$ cat src/rtl/axi4lite_regbank_slave.sv
// axi4lite_regbank_slave: parametrised AXI4-Lite register bank with byte strobes, read-only mask and SLVERR on out-of-range
module axi4lite_regbank_slave #(
    parameter int ADDR_WIDTH = 4,
    parameter int DATA_WIDTH = 32,
    parameter int NUM_REGS = 4,
    parameter logic [NUM_REGS-1:0] READONLY_MASK = '0
) (
    input  logic                           s_axi_aclk,
    input  logic                           s_axi_aresetn,
    input  logic [ADDR_WIDTH-1:0]          s_axi_awaddr,
    input  logic                           s_axi_awvalid,
    output logic                           s_axi_awready,
    input  logic [DATA_WIDTH-1:0]          s_axi_wdata,
    input  logic [DATA_WIDTH/8-1:0]        s_axi_wstrb,
    input  logic                           s_axi_wvalid,
    output logic                           s_axi_wready,
    output logic [1:0]                     s_axi_bresp,
    output logic                           s_axi_bvalid,
    input  logic                           s_axi_bready,
    input  logic [ADDR_WIDTH-1:0]          s_axi_araddr,
    input  logic                           s_axi_arvalid,
    output logic                           s_axi_arready,
    output logic [DATA_WIDTH-1:0]          s_axi_rdata,
    output logic [1:0]                     s_axi_rresp,
    output logic                           s_axi_rvalid,
    input  logic                           s_axi_rready,
    output logic [NUM_REGS*DATA_WIDTH-1:0] regs_out
);
    localparam int NB = DATA_WIDTH / 8;
    localparam int BSHIFT = $clog2(NB);
    localparam int IW = ADDR_WIDTH - BSHIFT;

    logic [DATA_WIDTH-1:0] regs [NUM_REGS];
    logic                  aw_held, w_held;
    logic [IW-1:0]         aw_idx;
    logic [DATA_WIDTH-1:0] w_data;
    logic [NB-1:0]         w_strb;
    logic                  aw_hs, w_hs, ar_hs, commit, wr_ok, rd_ok;
    logic [IW-1:0]         wr_idx, rd_idx;
    logic [DATA_WIDTH-1:0] wr_data, rd_word;
    logic [NB-1:0]         wr_strb;
    logic                  unused_addr;

    assign s_axi_awready = !aw_held && !s_axi_bvalid;
    assign s_axi_wready  = !w_held && !s_axi_bvalid;
    assign s_axi_arready = !s_axi_rvalid;
    assign aw_hs   = s_axi_awvalid && s_axi_awready;
    assign w_hs    = s_axi_wvalid && s_axi_wready;
    assign ar_hs   = s_axi_arvalid && s_axi_arready;
    // A buffer counts as full on the edge it is being filled, so a same-cycle AW+W commits at once
    assign commit  = (aw_held || aw_hs) && (w_held || w_hs);
    assign wr_idx  = aw_held ? aw_idx : s_axi_awaddr[ADDR_WIDTH-1:BSHIFT];
    assign wr_data = w_held ? w_data : s_axi_wdata;
    assign wr_strb = w_held ? w_strb : s_axi_wstrb;
    assign wr_ok   = 32'(wr_idx) < NUM_REGS;
    assign rd_idx  = s_axi_araddr[ADDR_WIDTH-1:BSHIFT];
    assign rd_ok   = 32'(rd_idx) < NUM_REGS;
    assign unused_addr = ^{s_axi_awaddr, s_axi_araddr};

    for (genvar g = 0; g < NUM_REGS; g++) begin : g_out
        assign regs_out[g*DATA_WIDTH +: DATA_WIDTH] = regs[g];
    end

    // Read mux; out-of-range words read as zero
    always_comb begin
        rd_word = '0;
        for (int i = 0; i < NUM_REGS; i++)
            if (32'(rd_idx) == i) rd_word = regs[i];
    end

    // AW/W buffering, strobed register commit and B channel
    always_ff @(posedge s_axi_aclk or negedge s_axi_aresetn) begin
        if (!s_axi_aresetn) begin
            aw_held      <= 1'b0;
            w_held       <= 1'b0;
            aw_idx       <= '0;
            w_data       <= '0;
            w_strb       <= '0;
            s_axi_bvalid <= 1'b0;
            s_axi_bresp  <= 2'b00;
            for (int i = 0; i < NUM_REGS; i++) regs[i] <= '0;
        end else if (commit) begin
            aw_held      <= 1'b0;
            w_held       <= 1'b0;
            s_axi_bvalid <= 1'b1;
            s_axi_bresp  <= wr_ok ? 2'b00 : 2'b10;
            for (int i = 0; i < NUM_REGS; i++)
                for (int b = 0; b < NB; b++)
                    if (32'(wr_idx) == i && !READONLY_MASK[i] && wr_strb[b])
                        regs[i][8*b +: 8] <= wr_data[8*b +: 8];
        end else begin
            if (aw_hs) begin
                aw_held <= 1'b1;
                aw_idx  <= s_axi_awaddr[ADDR_WIDTH-1:BSHIFT];
            end
            if (w_hs) begin
                w_held <= 1'b1;
                w_data <= s_axi_wdata;
                w_strb <= s_axi_wstrb;
            end
            if (s_axi_bvalid && s_axi_bready) s_axi_bvalid <= 1'b0;
        end
    end

    // R channel: capture data on AR handshake, hold until rready
    always_ff @(posedge s_axi_aclk or negedge s_axi_aresetn) begin
        if (!s_axi_aresetn) begin
            s_axi_rvalid <= 1'b0;
            s_axi_rdata  <= '0;
            s_axi_rresp  <= 2'b00;
        end else if (ar_hs) begin
            s_axi_rvalid <= 1'b1;
            s_axi_rdata  <= rd_word;
            s_axi_rresp  <= rd_ok ? 2'b00 : 2'b10;
        end else if (s_axi_rready) begin
            s_axi_rvalid <= 1'b0;
        end
    end
endmodule
$ cat config.mk
export PLATFORM = ihp-sg13g2
export DESIGN_NAME = axi4lite_regbank_slave
export DESIGN_NICKNAME = d
export VERILOG_FILES = /design/src/rtl/axi4lite_regbank_slave.sv
export SDC_FILE = /design/constraint.sdc
export NUM_CORES = 1
export LEC_CHECK = 0
export BUFFER_PORTS_ARGS = -buffer_cell sg13g2_buf_4
export CORE_ASPECT_RATIO = 0.8
export CORE_MARGIN = 25
export CORE_UTILIZATION = 32
export CTS_CLUSTER_DIAMETER = 80
export DETAILED_ROUTE_END_ITERATION = 16
export GPL_TIMING_DRIVEN = 0
export PLACE_DENSITY = 0.64
export SYNTH_ARGS = -nofsm -noshare
export SYNTH_HDL_FRONTEND = slang
export SYNTH_SLANG_ARGS = --single-unit
$ cat constraint.sdc
create_clock -name s_axi_aclk -period 2 [get_ports s_axi_aclk]
set_input_delay 0 -clock s_axi_aclk [delete_from_list [all_inputs] [get_ports s_axi_aclk]]
set_output_delay 0 -clock s_axi_aclk [all_outputs]
set_load 0.02 [all_outputs]
==> results of run 1 <==
==> state kept, by name, indices dropped and copies added, names as in the netlist <==
| register | cells |
|---|---|
| regs_out | 128 |
| s_axi_rdata | 32 |
| w_data | 32 |
| w_strb | 4 |
| aw_idx | 2 |
| aw_held | 1 |
| s_axi_bvalid | 1 |
| s_axi_rvalid | 1 |
| w_held | 1 |
==> per-stage QoR <==
stage | utilization, % | cells | hold slack [ns] | setup slack, ns | instance area [um^2]
2_1_floorplan | - | 565 | 0.0762 | 0.862 | 16300
3_3_place_gp | 39.1 | 774 | 0.149 | 0.353 | 19300
3_5_place_dp | 39.8 | 826 | 0.152 | 0.312 | 19700
4_1_cts | 44.1 | 905 | 0.0231 | 0.298 | 21800
5_1_grt | 44.1 | 905 | 0.0493 | 0.200 | 21800
6_report | 44.1 | 905 | 0.0563 | 0.377 | 21800
==> worst max-delay path, stage by stage (launching register included) <==
cell and delay (ns):
sg13g2_dfrbpq_1 0.26, sg13g2_nor2_1 0.10, sg13g2_nand4_1 0.07, sg13g2_buf_2 0.10, sg13g2_buf_1 0.23, sg13g2_buf_2 0.20, sg13g2_buf_1 0.31, sg13g2_mux2_1 0.23
==> area by class of cell <==
| class | instances | area share [%] |
|---|---|---|
| Buffer | 43 | 2.10 |
| Timing Repair Buffer | 305 | 18.9 |
| Clock inverter | 2 | 0.0832 |
| Clock buffer | 33 | 6.36 |
| Sequential cell | 202 | 45.4 |
| Multi-Input combinational cell | 310 | 26.9 |
| Inverter | 6 | 0.150 |
| Tie cell | 4 | 0.133 |
==> layer usage <==
metal / GRT usage [%] / up-vias / share of wire (%)
Metal4: 0 / 0 / 0.37
Metal2: 15.4 / 2672 / 49
Metal5: 0 / - / 0
Metal3: 12.5 / 33 / 50
Metal1: - / 2952 / -
==> final timing paths <==
check                         startpoint         endpoint  slack [ns]  cells past startpoint
min in group asynchronous  s_axi_aresetn  s_axi_rdata[21]        0.26                      3
max in group asynchronous  s_axi_aresetn    regs_out[124]        1.08                      5
min reg2reg                    w_data[8]        w_data[8]        0.31                      1
max                         s_axi_bvalid        w_data[3]        0.38                      7
min                         s_axi_wvalid          aw_held        0.06                      5
max reg2reg                 s_axi_bvalid        w_data[3]        0.38                      7
==> report_power, final <==
part	switching [mW]	total, mW	internal (mW)
Clock	1.21	3.42	2.21
Combinational	2.35	5.48	3.13
Sequential	0.908	9.01	8.10
Total	4.47	17.9	13.4
==> logic make-up (layout without fill, tap and decap cells) <==
family | after synthesis | count (layout) | synth area share [%]
other | 1 | 4 | 0.0446
AND/OR/NAND/NOR | 37 | 37 | 2.09
multiplexers | 265 | 265 | 33.5
buffers and inverters | 49 | 389 | 3.01
AO/OA/AOI/OAI | 8 | 8 | 0.480
flip-flops | 202 | 202 | 60.9
==> placed cells by master, fill, tap and decap left out, types with 7 or more instances in the layout <==
| cell | count |
|---|---|
| sg13g2_mux2_1 | 233 |
| sg13g2_buf_4 | 221 |
| sg13g2_dfrbpq_1 | 202 |
| sg13g2_buf_1 | 67 |
| sg13g2_dlygate4sd3_1 | 44 |
| sg13g2_mux4_1 | 32 |
| sg13g2_buf_16 | 28 |
| sg13g2_nand3_1 | 17 |
| sg13g2_buf_2 | 14 |
| sg13g2_buf_8 | 7 |
==> run summary, run 1 <==
RUN STATUS
---------------------------------------------------------------------------------
Run status ......................................................... complete, no violations

MIN PATH
---------------------------------------------------------------------------------
Worst min-delay path category ...................................... primary input to register

CTS
---------------------------------------------------------------------------------
Root buf cell ...................................................... sg13g2_buf_8
Clock buffers created by TritonCTS .................................           31
CTS clock-pin slew for the worst setup and hold paths ..............      0.03 ns
Count of clock tree sinks ..........................................          202
Setup bufs post-CTS ................................................            0
Post-CTS sizing ....................................................            0
TritonCTS clock tree ...............................................        built
Hold buffer count at cts ...........................................           44
Count of H-tree levels built during CTS ............................            2
Maximum number of buffers from clock root to sink ..................            3
Skew-Pair Late Insertion Delay .....................................      0.30 ns

DIE
---------------------------------------------------------------------------------
Vert. Die Dim ......................................................       252 um
Total number of tap cells ..........................................            0
Die outline area ...................................................   76000 um^2
Initial Util .......................................................        32.9%
Number of standard-cell rows in the floorplan ......................           52
Number of top-level pins ...........................................          220
X dimension of the die .............................................       302 um
Core area ..........................................................   49400 um^2

YOSYS
---------------------------------------------------------------------------------
Unique cell type count in the Yosys netlist ........................           24
Synthesis warning total ............................................            1
Average cell area after synthesis ..................................    28.9 um^2
Top post-synthesis cells by area ................................... sg13g2_dfrbpq_1 (61%), sg13g2_mux2_1 (26%), sg13g2_mux4_1 (7.5%), sg13g2_buf_4 (1.1%), sg13g2_nand3_1 (0.95%)
Portion of synthesized cell area occupied by the leading cell type .        60.9%
Most frequent cell after synthesis ................................. sg13g2_mux2_1
Most frequent cells after synthesis ................................ sg13g2_mux2_1 (233), sg13g2_dfrbpq_1 (202), sg13g2_mux4_1 (32)
Post-synth design cell area ........................................   16300 um^2
Register area share after synthesis ................................        60.9%
Most area-hungry cell type in the Yosys netlist .................... sg13g2_dfrbpq_1
Most frequently used flop master after synthesis ................... sg13g2_dfrbpq_1
Number of instances in the synthesized netlist .....................          562
Synth Register Bits ................................................          202

TIMING
---------------------------------------------------------------------------------
Worst slew pin tran ................................................     0.496 ns
Minimum clock period ...............................................      1.62 ns
Unrepaired setup endpoints after global routing ....................           no
Final worst path period share ......................................        81.1%
Total setup violations reported at the end of the flow .............            0
Number of endpoints with negative hold slack in the final report ...            0
Setup tns final ....................................................         0 ns
Peak clock frequency supported by timing ...........................      616 MHz
Max-slew violations ................................................            0
Headroom to the max-slew limit .....................................        80.2%
Number of max-fanout violations in the final report ................            0
Post-route clock skew ..............................................   0.00662 ns

GLOBAL ROUTE
---------------------------------------------------------------------------------
Overall routing resource usage .....................................        6.91%
Via count of the first global-routing pass .........................         6544
Global-route congestion overflow total .............................            0
Initial antenna violation count ....................................            0
Pin count of the biggest net entering global routing ...............            9
Global-route wire length before repair .............................     57000 um

LAYOUT
---------------------------------------------------------------------------------
Register area ......................................................    9900 um^2
Filler Cells Inserted ..............................................         2761
Layout area overhead ...............................................        34.2%
Fraction of final layout cells sized beyond drive strength 1 .......        30.1%
Ant. Diodes ........................................................            0
Area of the multi-input gates ......................................    5860 um^2
Nets ...............................................................          954

WORST SETUP PATH
---------------------------------------------------------------------------------
Startpoint-to-endpoint class of the critical path .................. register to register
Maximum fanout along the worst path ................................            8
Data required time at the worst endpoint ...........................      2.18 ns
Critical path launch point type ....................................     register
Crit path arrival time .............................................      1.80 ns
Crit path capture type .............................................     register

ROUTE
---------------------------------------------------------------------------------
Overall via count from detail_route ................................         5657
DRT Metal2 WL ......................................................     20000 um
Via density per instance ...........................................         6.25
Remaining design rule violation count ..............................            0
Antenna Nets Post-Route ............................................            0
Overall routed net length ..........................................     40600 um
Metal4 layer wire length in the routed design ......................       151 um
Metal3 WL post-DR ..................................................     20500 um
Number of DRC markers after the initial detailed-route iteration ...          245
First-pass detailed-route iteration total ..........................            4
Routed wirelength normalized by instance count .....................      44.9 um

PLACE
---------------------------------------------------------------------------------
Placer congestion estimate .........................................        0.549
Number of buffers added on ports ...................................          209
Post-DP HPWL .......................................................     31700 um

POWER AND IR DROP
---------------------------------------------------------------------------------
Pwr per Cell Area ..................................................  821 nW/um^2
Sum of internal, switching and leakage power .......................      17.9 mW
Worst ir drop on vdd ...............................................      9.60 mV
Leakage ............................................................      1930 nW

RUN
---------------------------------------------------------------------------------
Maxcap violations ..................................................            0

(Power assumes the default switching activity.)
==> run 2, diff against run 1 <==
clock period = 1.54 ns   (was 2 ns; I/O delays follow)
==> run 2 against run 1 <==
Combinational power increased by 30%; clock skew increased by 0.00061 ns; largest cell class unchanged; setup slack got worse by 0.26 ns; sequential cell count unchanged; maximum frequency increased by 14%; first-iteration DRC count decreased by 4.5%; largest power group unchanged; register-to-register slack got worse by 0.26 ns.
==> run summary, run 2 (same netlist as run 1, synthesis figures left out) <==
WORST SETUP PATH
-------------------------------------------------------------------------------
Data required time at the worst endpoint .........................      1.72 ns   was 2.18 ns
Crit path arrival time ...........................................      1.60 ns   was 1.80 ns
Cell count of the worst reg-to-reg path ..........................            8   was 7
Cell with the biggest individual delay on the critical path ...... sg13g2_dfrbpq_1   was sg13g2_buf_1
Startpoint-to-endpoint class of the critical path ................ register to register   unchanged
Cell-by-cell trace of the critical path .......................... nand2b_1 -> a22oi_1 -> buf_4 -> buf_8 -> buf_1 -> nand3_1 -> buf_4 -> mux2_1   was nor2_1 -> nand4_1 -> buf_2 -> buf_1 -> buf_2 -> buf_1 -> mux2_1
Cell seen most often among critical-path stages .................. sg13g2_buf_4
WP buf/inv .......................................................            4   unchanged
Maximum fanout along the worst path ..............................            8   unchanged
Delay of the slowest cell on the worst path ......................      0.25 ns   was 0.31 ns
Number of cells on the critical path .............................            8   was 7
Crit path capture type ...........................................     register   unchanged
Critical path's top delay family ................................. buffers and inverters   unchanged
Critical path launch point type ..................................     register   unchanged

CTS
-------------------------------------------------------------------------------
CTS clock-pin slew for the worst setup and hold paths ............      0.03 ns   about the same
Maximum number of buffers from clock root to sink ................            3   unchanged
TritonCTS clock tree .............................................        built   unchanged
Count of H-tree levels built during CTS ..........................            2   unchanged
Root buf cell .................................................... sg13g2_buf_8   unchanged
Skew-Pair Late Insertion Delay ...................................      0.30 ns   about the same
Clock buffers created by TritonCTS ...............................           31   unchanged
Count of clock tree sinks ........................................          202   unchanged
Setup bufs post-CTS ..............................................            0   unchanged

DIE
-------------------------------------------------------------------------------
Number of top-level pins .........................................          220   unchanged
Die outline area .................................................   76000 um^2   unchanged
Initial Util .....................................................        32.9%   unchanged
Vert. Die Dim ....................................................       252 um   unchanged
Core area ........................................................   49400 um^2   unchanged
X dimension of the die ...........................................       302 um   unchanged
Number of standard-cell rows in the floorplan ....................           52   unchanged
Total number of tap cells ........................................            0   unchanged

ROUTE
-------------------------------------------------------------------------------
Number of DRC markers after the initial detailed-route iteration .          234   was 245
Remaining design rule violation count ............................            0   unchanged
First-pass detailed-route iteration total ........................            4   unchanged
Routed wirelength normalized by instance count ...................      44.9 um   about the same
Via density per instance .........................................         6.22   was 6.25
Overall routed net length ........................................     40600 um   about the same
Overall via count from detail_route ..............................         5628   was 5657
Antenna Nets Post-Route ..........................................            0   unchanged

TIMING
-------------------------------------------------------------------------------
Headroom to the max-slew limit ...................................        80.1%   was 80.2%
Final worst path period share ....................................        92.1%   was 81.1%
Number of endpoints with negative hold slack in the final report .            0   unchanged
Post-route clock skew ............................................   0.00724 ns   was 0.00662 ns
Unrepaired setup endpoints after global routing ..................           no   unchanged
Number of max-fanout violations in the final report ..............            0   unchanged
Minimum clock period .............................................      1.42 ns   was 1.62 ns
Peak clock frequency supported by timing .........................      705 MHz   was 616 MHz
Worst slew pin tran ..............................................     0.498 ns   was 0.496 ns
Hold slack .......................................................    0.0502 ns   was 0.0563 ns
Max-slew violations ..............................................            0   unchanged
Setup tns final ..................................................         0 ns   unchanged
Worst setup margin ...............................................     0.122 ns   was 0.377 ns
Total setup violations reported at the end of the flow ...........            0   unchanged

GLOBAL ROUTE
-------------------------------------------------------------------------------
Global-route wire length before repair ...........................     57000 um   unchanged
Initial antenna violation count ..................................            0   unchanged
Overall routing resource usage ...................................        6.91%   unchanged
Pin count of the biggest net entering global routing .............            9   unchanged
Via count of the first global-routing pass .......................         6544   unchanged
Global-route congestion overflow total ...........................            0   unchanged

LAYOUT
-------------------------------------------------------------------------------
Fraction of final layout cells sized beyond drive strength 1 .....        31.2%   was 30.1%
Commonest non-fill, non-tap cell in the layout ................... sg13g2_mux2_1   unchanged
Layout area overhead .............................................        34.3%   was 34.2%
Most frequent cells in the layout ................................ sg13g2_mux2_1 (233), sg13g2_buf_4 (221), sg13g2_dfrbpq_1 (202)   unchanged
Ant. Diodes ......................................................            0   unchanged
Final cell area excluding filler cells ...........................   21800 um^2   about the same
Nets .............................................................          954   unchanged
Number of flip-flops in the largest register .....................          128   unchanged

POWER AND IR DROP
-------------------------------------------------------------------------------
Worst ir drop on vdd .............................................      11.7 mV   was 9.60 mV
Sum of internal, switching and leakage power .....................      23.3 mW   was 17.9 mW
Leakage ..........................................................      1930 nW   about the same
Pwr per Cell Area ................................................ 1070 nW/um^2   was 821 nW/um^2

PLACE
-------------------------------------------------------------------------------
Number of buffers added on ports .................................          209   unchanged
Worst slack at placement .........................................    -0.148 ns   was 0.312 ns
DP Area ..........................................................   19700 um^2   unchanged
Post-DP HPWL .....................................................     31700 um   unchanged
Placer congestion estimate .......................................        0.549   unchanged

MIN PATH
-------------------------------------------------------------------------------
Number of instances on the worst hold path .......................            5   unchanged
Worst min-delay path category .................................... primary input to register   unchanged

RUN STATUS
-------------------------------------------------------------------------------
Run status ....................................................... complete, no violations   unchanged

RUN
-------------------------------------------------------------------------------
Maxcap violations ................................................            0   unchanged

run 2: where the power goes:
group          internal, mW  switching, mW
registers              10.5           1.18
clock network          2.87           1.57
logic                  4.07           3.05
run 2: final cells by class:
| type | count | area, um^2 |
|---|---|---|
| tie | 4 | 29.0 |
| clock buffer | 33 | 1390 |
| clock inverter | 2 | 18.1 |
| sequential | 202 | 9900 |
| inverter | 6 | 32.7 |
| timing repair buffer | 305 | 4140 |
| fill | 2756 | 27600 |
| buffer | 43 | 459 |
| multi-input combinational | 310 | 5870 |
run 2: metrics by stage:
step	instances	utilization [%]
6_report	905	44.2
5_1_grt	905	44.2
4_1_cts	905	44.2
3_5_place_dp	826	39.8
3_3_place_gp	774	39.1
2_1_floorplan	565	-
run 2: layer usage:
| layer | wire [um] | vias to the layer above | GRT usage, % |
|---|---|---|---|
| Metal5 | 0 | - | 0 |
| Metal4 | 180 | 0 | 0 |
| Metal3 | 20400 | 36 | 12.5 |
| Metal2 | 20000 | 2642 | 15.4 |
| Metal1 | - | 2950 | - |
run 2: timing repair:
action                                 CTS  global route
hold buffers                            44             0
endpoints found under the hold margin   42             0
setup endpoints to repair              120           117
resized for setup                        7             3
cloned                                   0             0
run 2: final timing paths:
kind | slack [ns] | endpoint | start
max reg2reg | 0.12 | regs_out[98] | s_axi_bvalid
min reg2reg | 0.31 | w_data[8] | w_data[8]
max in group asynchronous | 0.63 | regs_out[124] | s_axi_aresetn
max | 0.12 | regs_out[98] | s_axi_bvalid
min | 0.05 | aw_held | s_axi_wvalid
min in group asynchronous | 0.26 | s_axi_rdata[21] | s_axi_aresetn
run 2: worst min-delay path, cell delays in order:
cell and delay (ns):
sg13g2_buf_4 0.07, sg13g2_nand2b_1 0.07, sg13g2_and2_1 0.10, sg13g2_o21ai_1 0.04, sg13g2_inv_1 0.03
==> run 3, diff against run 2 <==
GPL_TIMING_DRIVEN = 1   (was 0)
==> run 3 against run 2 <==
Critical path depth decreased by 3; setup slack improved by 0.054 ns; total power is 0.13% lower; global-route usage shrank 0.46 points; routed wire length shrank 6.6%; register-to-register slack better by 0.05 ns; utilization shrank 0.051 points; critical path type unchanged; largest power group unchanged.
==> run summary, run 3 (same netlist as run 1, synthesis figures left out) <==
RUN STATUS
-----------------------------------------------------------------------------------
Run status ........................................................... complete, no violations   unchanged

ROUTE
-----------------------------------------------------------------------------------
Remaining design rule violation count ................................            0   unchanged
Overall routed net length ............................................     37900 um   was 40600 um
Number of DRC markers after the initial detailed-route iteration .....          190   was 234
Antenna Nets Post-Route ..............................................            0   unchanged
First-pass detailed-route iteration total ............................            4   unchanged
Via density per instance .............................................         6.08   was 6.22
Overall via count from detail_route ..................................         5478   was 5628
Routed wirelength normalized by instance count .......................      42.1 um   was 44.9 um

CTS
-----------------------------------------------------------------------------------
TritonCTS clock tree .................................................        built   unchanged
Hold buffer count at cts .............................................           44   unchanged
Skew-Pair Late Insertion Delay .......................................      0.30 ns   about the same
Root buf cell ........................................................ sg13g2_buf_8   unchanged
Count of clock tree sinks ............................................          202   unchanged
CTS clock-pin slew for the worst setup and hold paths ................      0.03 ns   about the same
Count of H-tree levels built during CTS ..............................            2   unchanged
Post-CTS sizing ......................................................            0   was 7
Maximum number of buffers from clock root to sink ....................            3   unchanged
Clock buffers created by TritonCTS ...................................           32   was 31
Setup bufs post-CTS ..................................................            0   unchanged

PLACE
-----------------------------------------------------------------------------------
DP Area ..............................................................   19600 um^2   was 19700 um^2
Worst slack at placement .............................................     0.170 ns   was -0.148 ns
Number of buffers added on ports .....................................          211   was 209
Post-DP HPWL .........................................................     29000 um   was 31700 um
Placer congestion estimate ...........................................        0.563   was 0.549
Total placed cells including tap cells ...............................          819   was 826

WORST SETUP PATH
-----------------------------------------------------------------------------------
Worst setup slack for register-to-register paths .....................      0.18 ns   was 0.12 ns
Worst R2R End ........................................................ regs_out[118]   was regs_out[98]
Start point of the critical path .....................................      aw_held   was s_axi_bvalid
Data required time at the worst endpoint .............................      1.72 ns   about the same
Crit path arrival time ...............................................      1.54 ns   was 1.60 ns
End point of the critical path ....................................... regs_out[118]   was regs_out[98]
Crit path capture type ...............................................     register   unchanged
Worst R2R Start ......................................................      aw_held   was s_axi_bvalid
Cell count of the worst reg-to-reg path ..............................            5   was 8
Maximum fanout along the worst path ..................................            8   unchanged
Startpoint-to-endpoint class of the critical path .................... register to register   unchanged
Critical path launch point type ......................................     register   unchanged

GLOBAL ROUTE
-----------------------------------------------------------------------------------
Overall routing resource usage .......................................        6.45%   was 6.91%
Pin count of the biggest net entering global routing .................            9   unchanged
Global-route congestion overflow total ...............................            0   unchanged
Metal3 Track Usage GR ................................................        11.8%   was 12.5%
Layer carrying the most global-route usage ...........................       Metal2   unchanged
Via count of the first global-routing pass ...........................         6315   was 6544
Global-route Metal4 utilization ......................................           0%   unchanged
Global-route wire length before repair ...............................     53700 um   was 57000 um
Initial antenna violation count ......................................            0   unchanged
Metal2 track demand over resource ....................................        14.2%   was 15.4%

TIMING
-----------------------------------------------------------------------------------
Headroom to the max-slew limit .......................................        77.3%   was 80.1%
Worst setup margin ...................................................     0.176 ns   was 0.122 ns
Minimum clock period .................................................      1.36 ns   was 1.42 ns
Total setup violations reported at the end of the flow ...............            0   unchanged
Unrepaired setup endpoints after global routing ......................           no   unchanged
Setup tns final ......................................................         0 ns   unchanged
Peak clock frequency supported by timing .............................      733 MHz   was 705 MHz
Max-slew violations ..................................................            0   unchanged
Number of endpoints with negative hold slack in the final report .....            0   unchanged
Post-route clock skew ................................................   0.00672 ns   was 0.00724 ns
Number of max-fanout violations in the final report ..................            0   unchanged
Worst slew pin tran ..................................................     0.568 ns   was 0.498 ns
Final worst path period share ........................................        88.6%   was 92.1%

DIE
-----------------------------------------------------------------------------------
Number of top-level pins .............................................          220   unchanged
Initial Util .........................................................        32.9%   unchanged
Number of standard-cell rows in the floorplan ........................           52   unchanged
X dimension of the die ...............................................       302 um   unchanged
Total number of tap cells ............................................            0   unchanged
Core area ............................................................   49400 um^2   unchanged
Vert. Die Dim ........................................................       252 um   unchanged
Die outline area .....................................................   76000 um^2   unchanged

LAYOUT
-----------------------------------------------------------------------------------
Core utilization of the finished layout ..............................        44.1%   was 44.2%
Ant. Diodes ..........................................................            0   unchanged
Number of flip-flops in the largest register .........................          128   unchanged
Layout area overhead .................................................        34.2%   was 34.3%
Final cell area excluding filler cells ...............................   21800 um^2   about the same
Count of placed standard cells in the final layout, fillers left out .          901   was 905
Area of the multi-input gates ........................................    5860 um^2   was 5870 um^2
Most frequent cells in the layout .................................... sg13g2_mux2_1 (233), sg13g2_buf_4 (216), sg13g2_dfrbpq_1 (202)   was sg13g2_mux2_1 (233), sg13g2_buf_4 (221), sg13g2_dfrbpq_1 (202)
Commonest non-fill, non-tap cell in the layout ....................... sg13g2_mux2_1   unchanged
Filler Cells Inserted ................................................         2746   was 2756
Fraction of final layout cells sized beyond drive strength 1 .........        30.4%   was 31.2%
Register area ........................................................    9900 um^2   unchanged
Nets .................................................................          948   was 954

POWER AND IR DROP
-----------------------------------------------------------------------------------
Leakage ..............................................................      1930 nW   about the same
Worst ir drop on vdd .................................................      7.24 mV   was 11.7 mV
Pwr per Cell Area .................................................... 1070 nW/um^2   about the same

MIN PATH
-----------------------------------------------------------------------------------
Worst min-delay path category ........................................ primary input to asynchronous set/reset pin   was primary input to register

RUN
-----------------------------------------------------------------------------------
Maxcap violations ....................................................            0   unchanged

## run 3: changes by cell type in the layout (fill, tap and decap cells not counted), sizes merged
cell and change:
buf -6, inv +2
## run 3: how the worst min path moves through the flow
stage / startpoint / to / slack, ns / cells past startpoint
3_3_place_gp: s_axi_rready / s_axi_rvalid / 0.15 / 2
4_1_cts: s_axi_wvalid / aw_held / 0.03 / 5
6_report: s_axi_aresetn / w_data[15] / 0.04 / 2
5_1_grt: s_axi_aresetn / w_data[15] / 0.05 / 2
2_1_floorplan: s_axi_rready / s_axi_rvalid / 0.08 / 1
3_5_place_dp: s_axi_rready / s_axi_rvalid / 0.15 / 2
## run 3: report_power, final
part | internal, mW | total, mW | switching (mW)
Combinational | 4.01 | 6.96 | 2.95
Clock | 2.97 | 4.55 | 1.58
Sequential | 10.5 | 11.7 | 1.20
## run 3: critical path, cell delays in order (launching register included)
cell and delay (ns):
sg13g2_dfrbpq_1 0.23, sg13g2_nand2b_1 0.14, sg13g2_o21ai_1 0.30, sg13g2_nand3_1 0.14, sg13g2_buf_1 0.25, sg13g2_mux2_1 0.19
## run 3: layer usage
metal   part of all wire (%)  wire [um]  vias up
Metal5                     0          0        -
Metal4                  0.59        223        0
Metal3                    51      19200       21
Metal2                    49      18500     2531
Metal1                     -          -     2926
## run 3: area by class of cell
class / count / area share (%)
Inverter: 6 / 0.150
Clock inverter: 4 / 0.141
Sequential cell: 202 / 45.4
Multi-Input combinational cell: 310 / 26.9
Timing Repair Buffer: 341 / 20.7
Tie cell: 4 / 0.133
Clock buffer: 34 / 6.57
## run 3: through the flow
step / hold slack [ns] / total power [mW]
2_1_floorplan: 0.0762 / 15.2
3_3_place_gp: 0.151 / 18.7
3_5_place_dp: 0.153 / 18.8
4_1_cts: 0.0272 / 23.5
5_1_grt: 0.0481 / 24.2
6_report: 0.0358 / 23.2
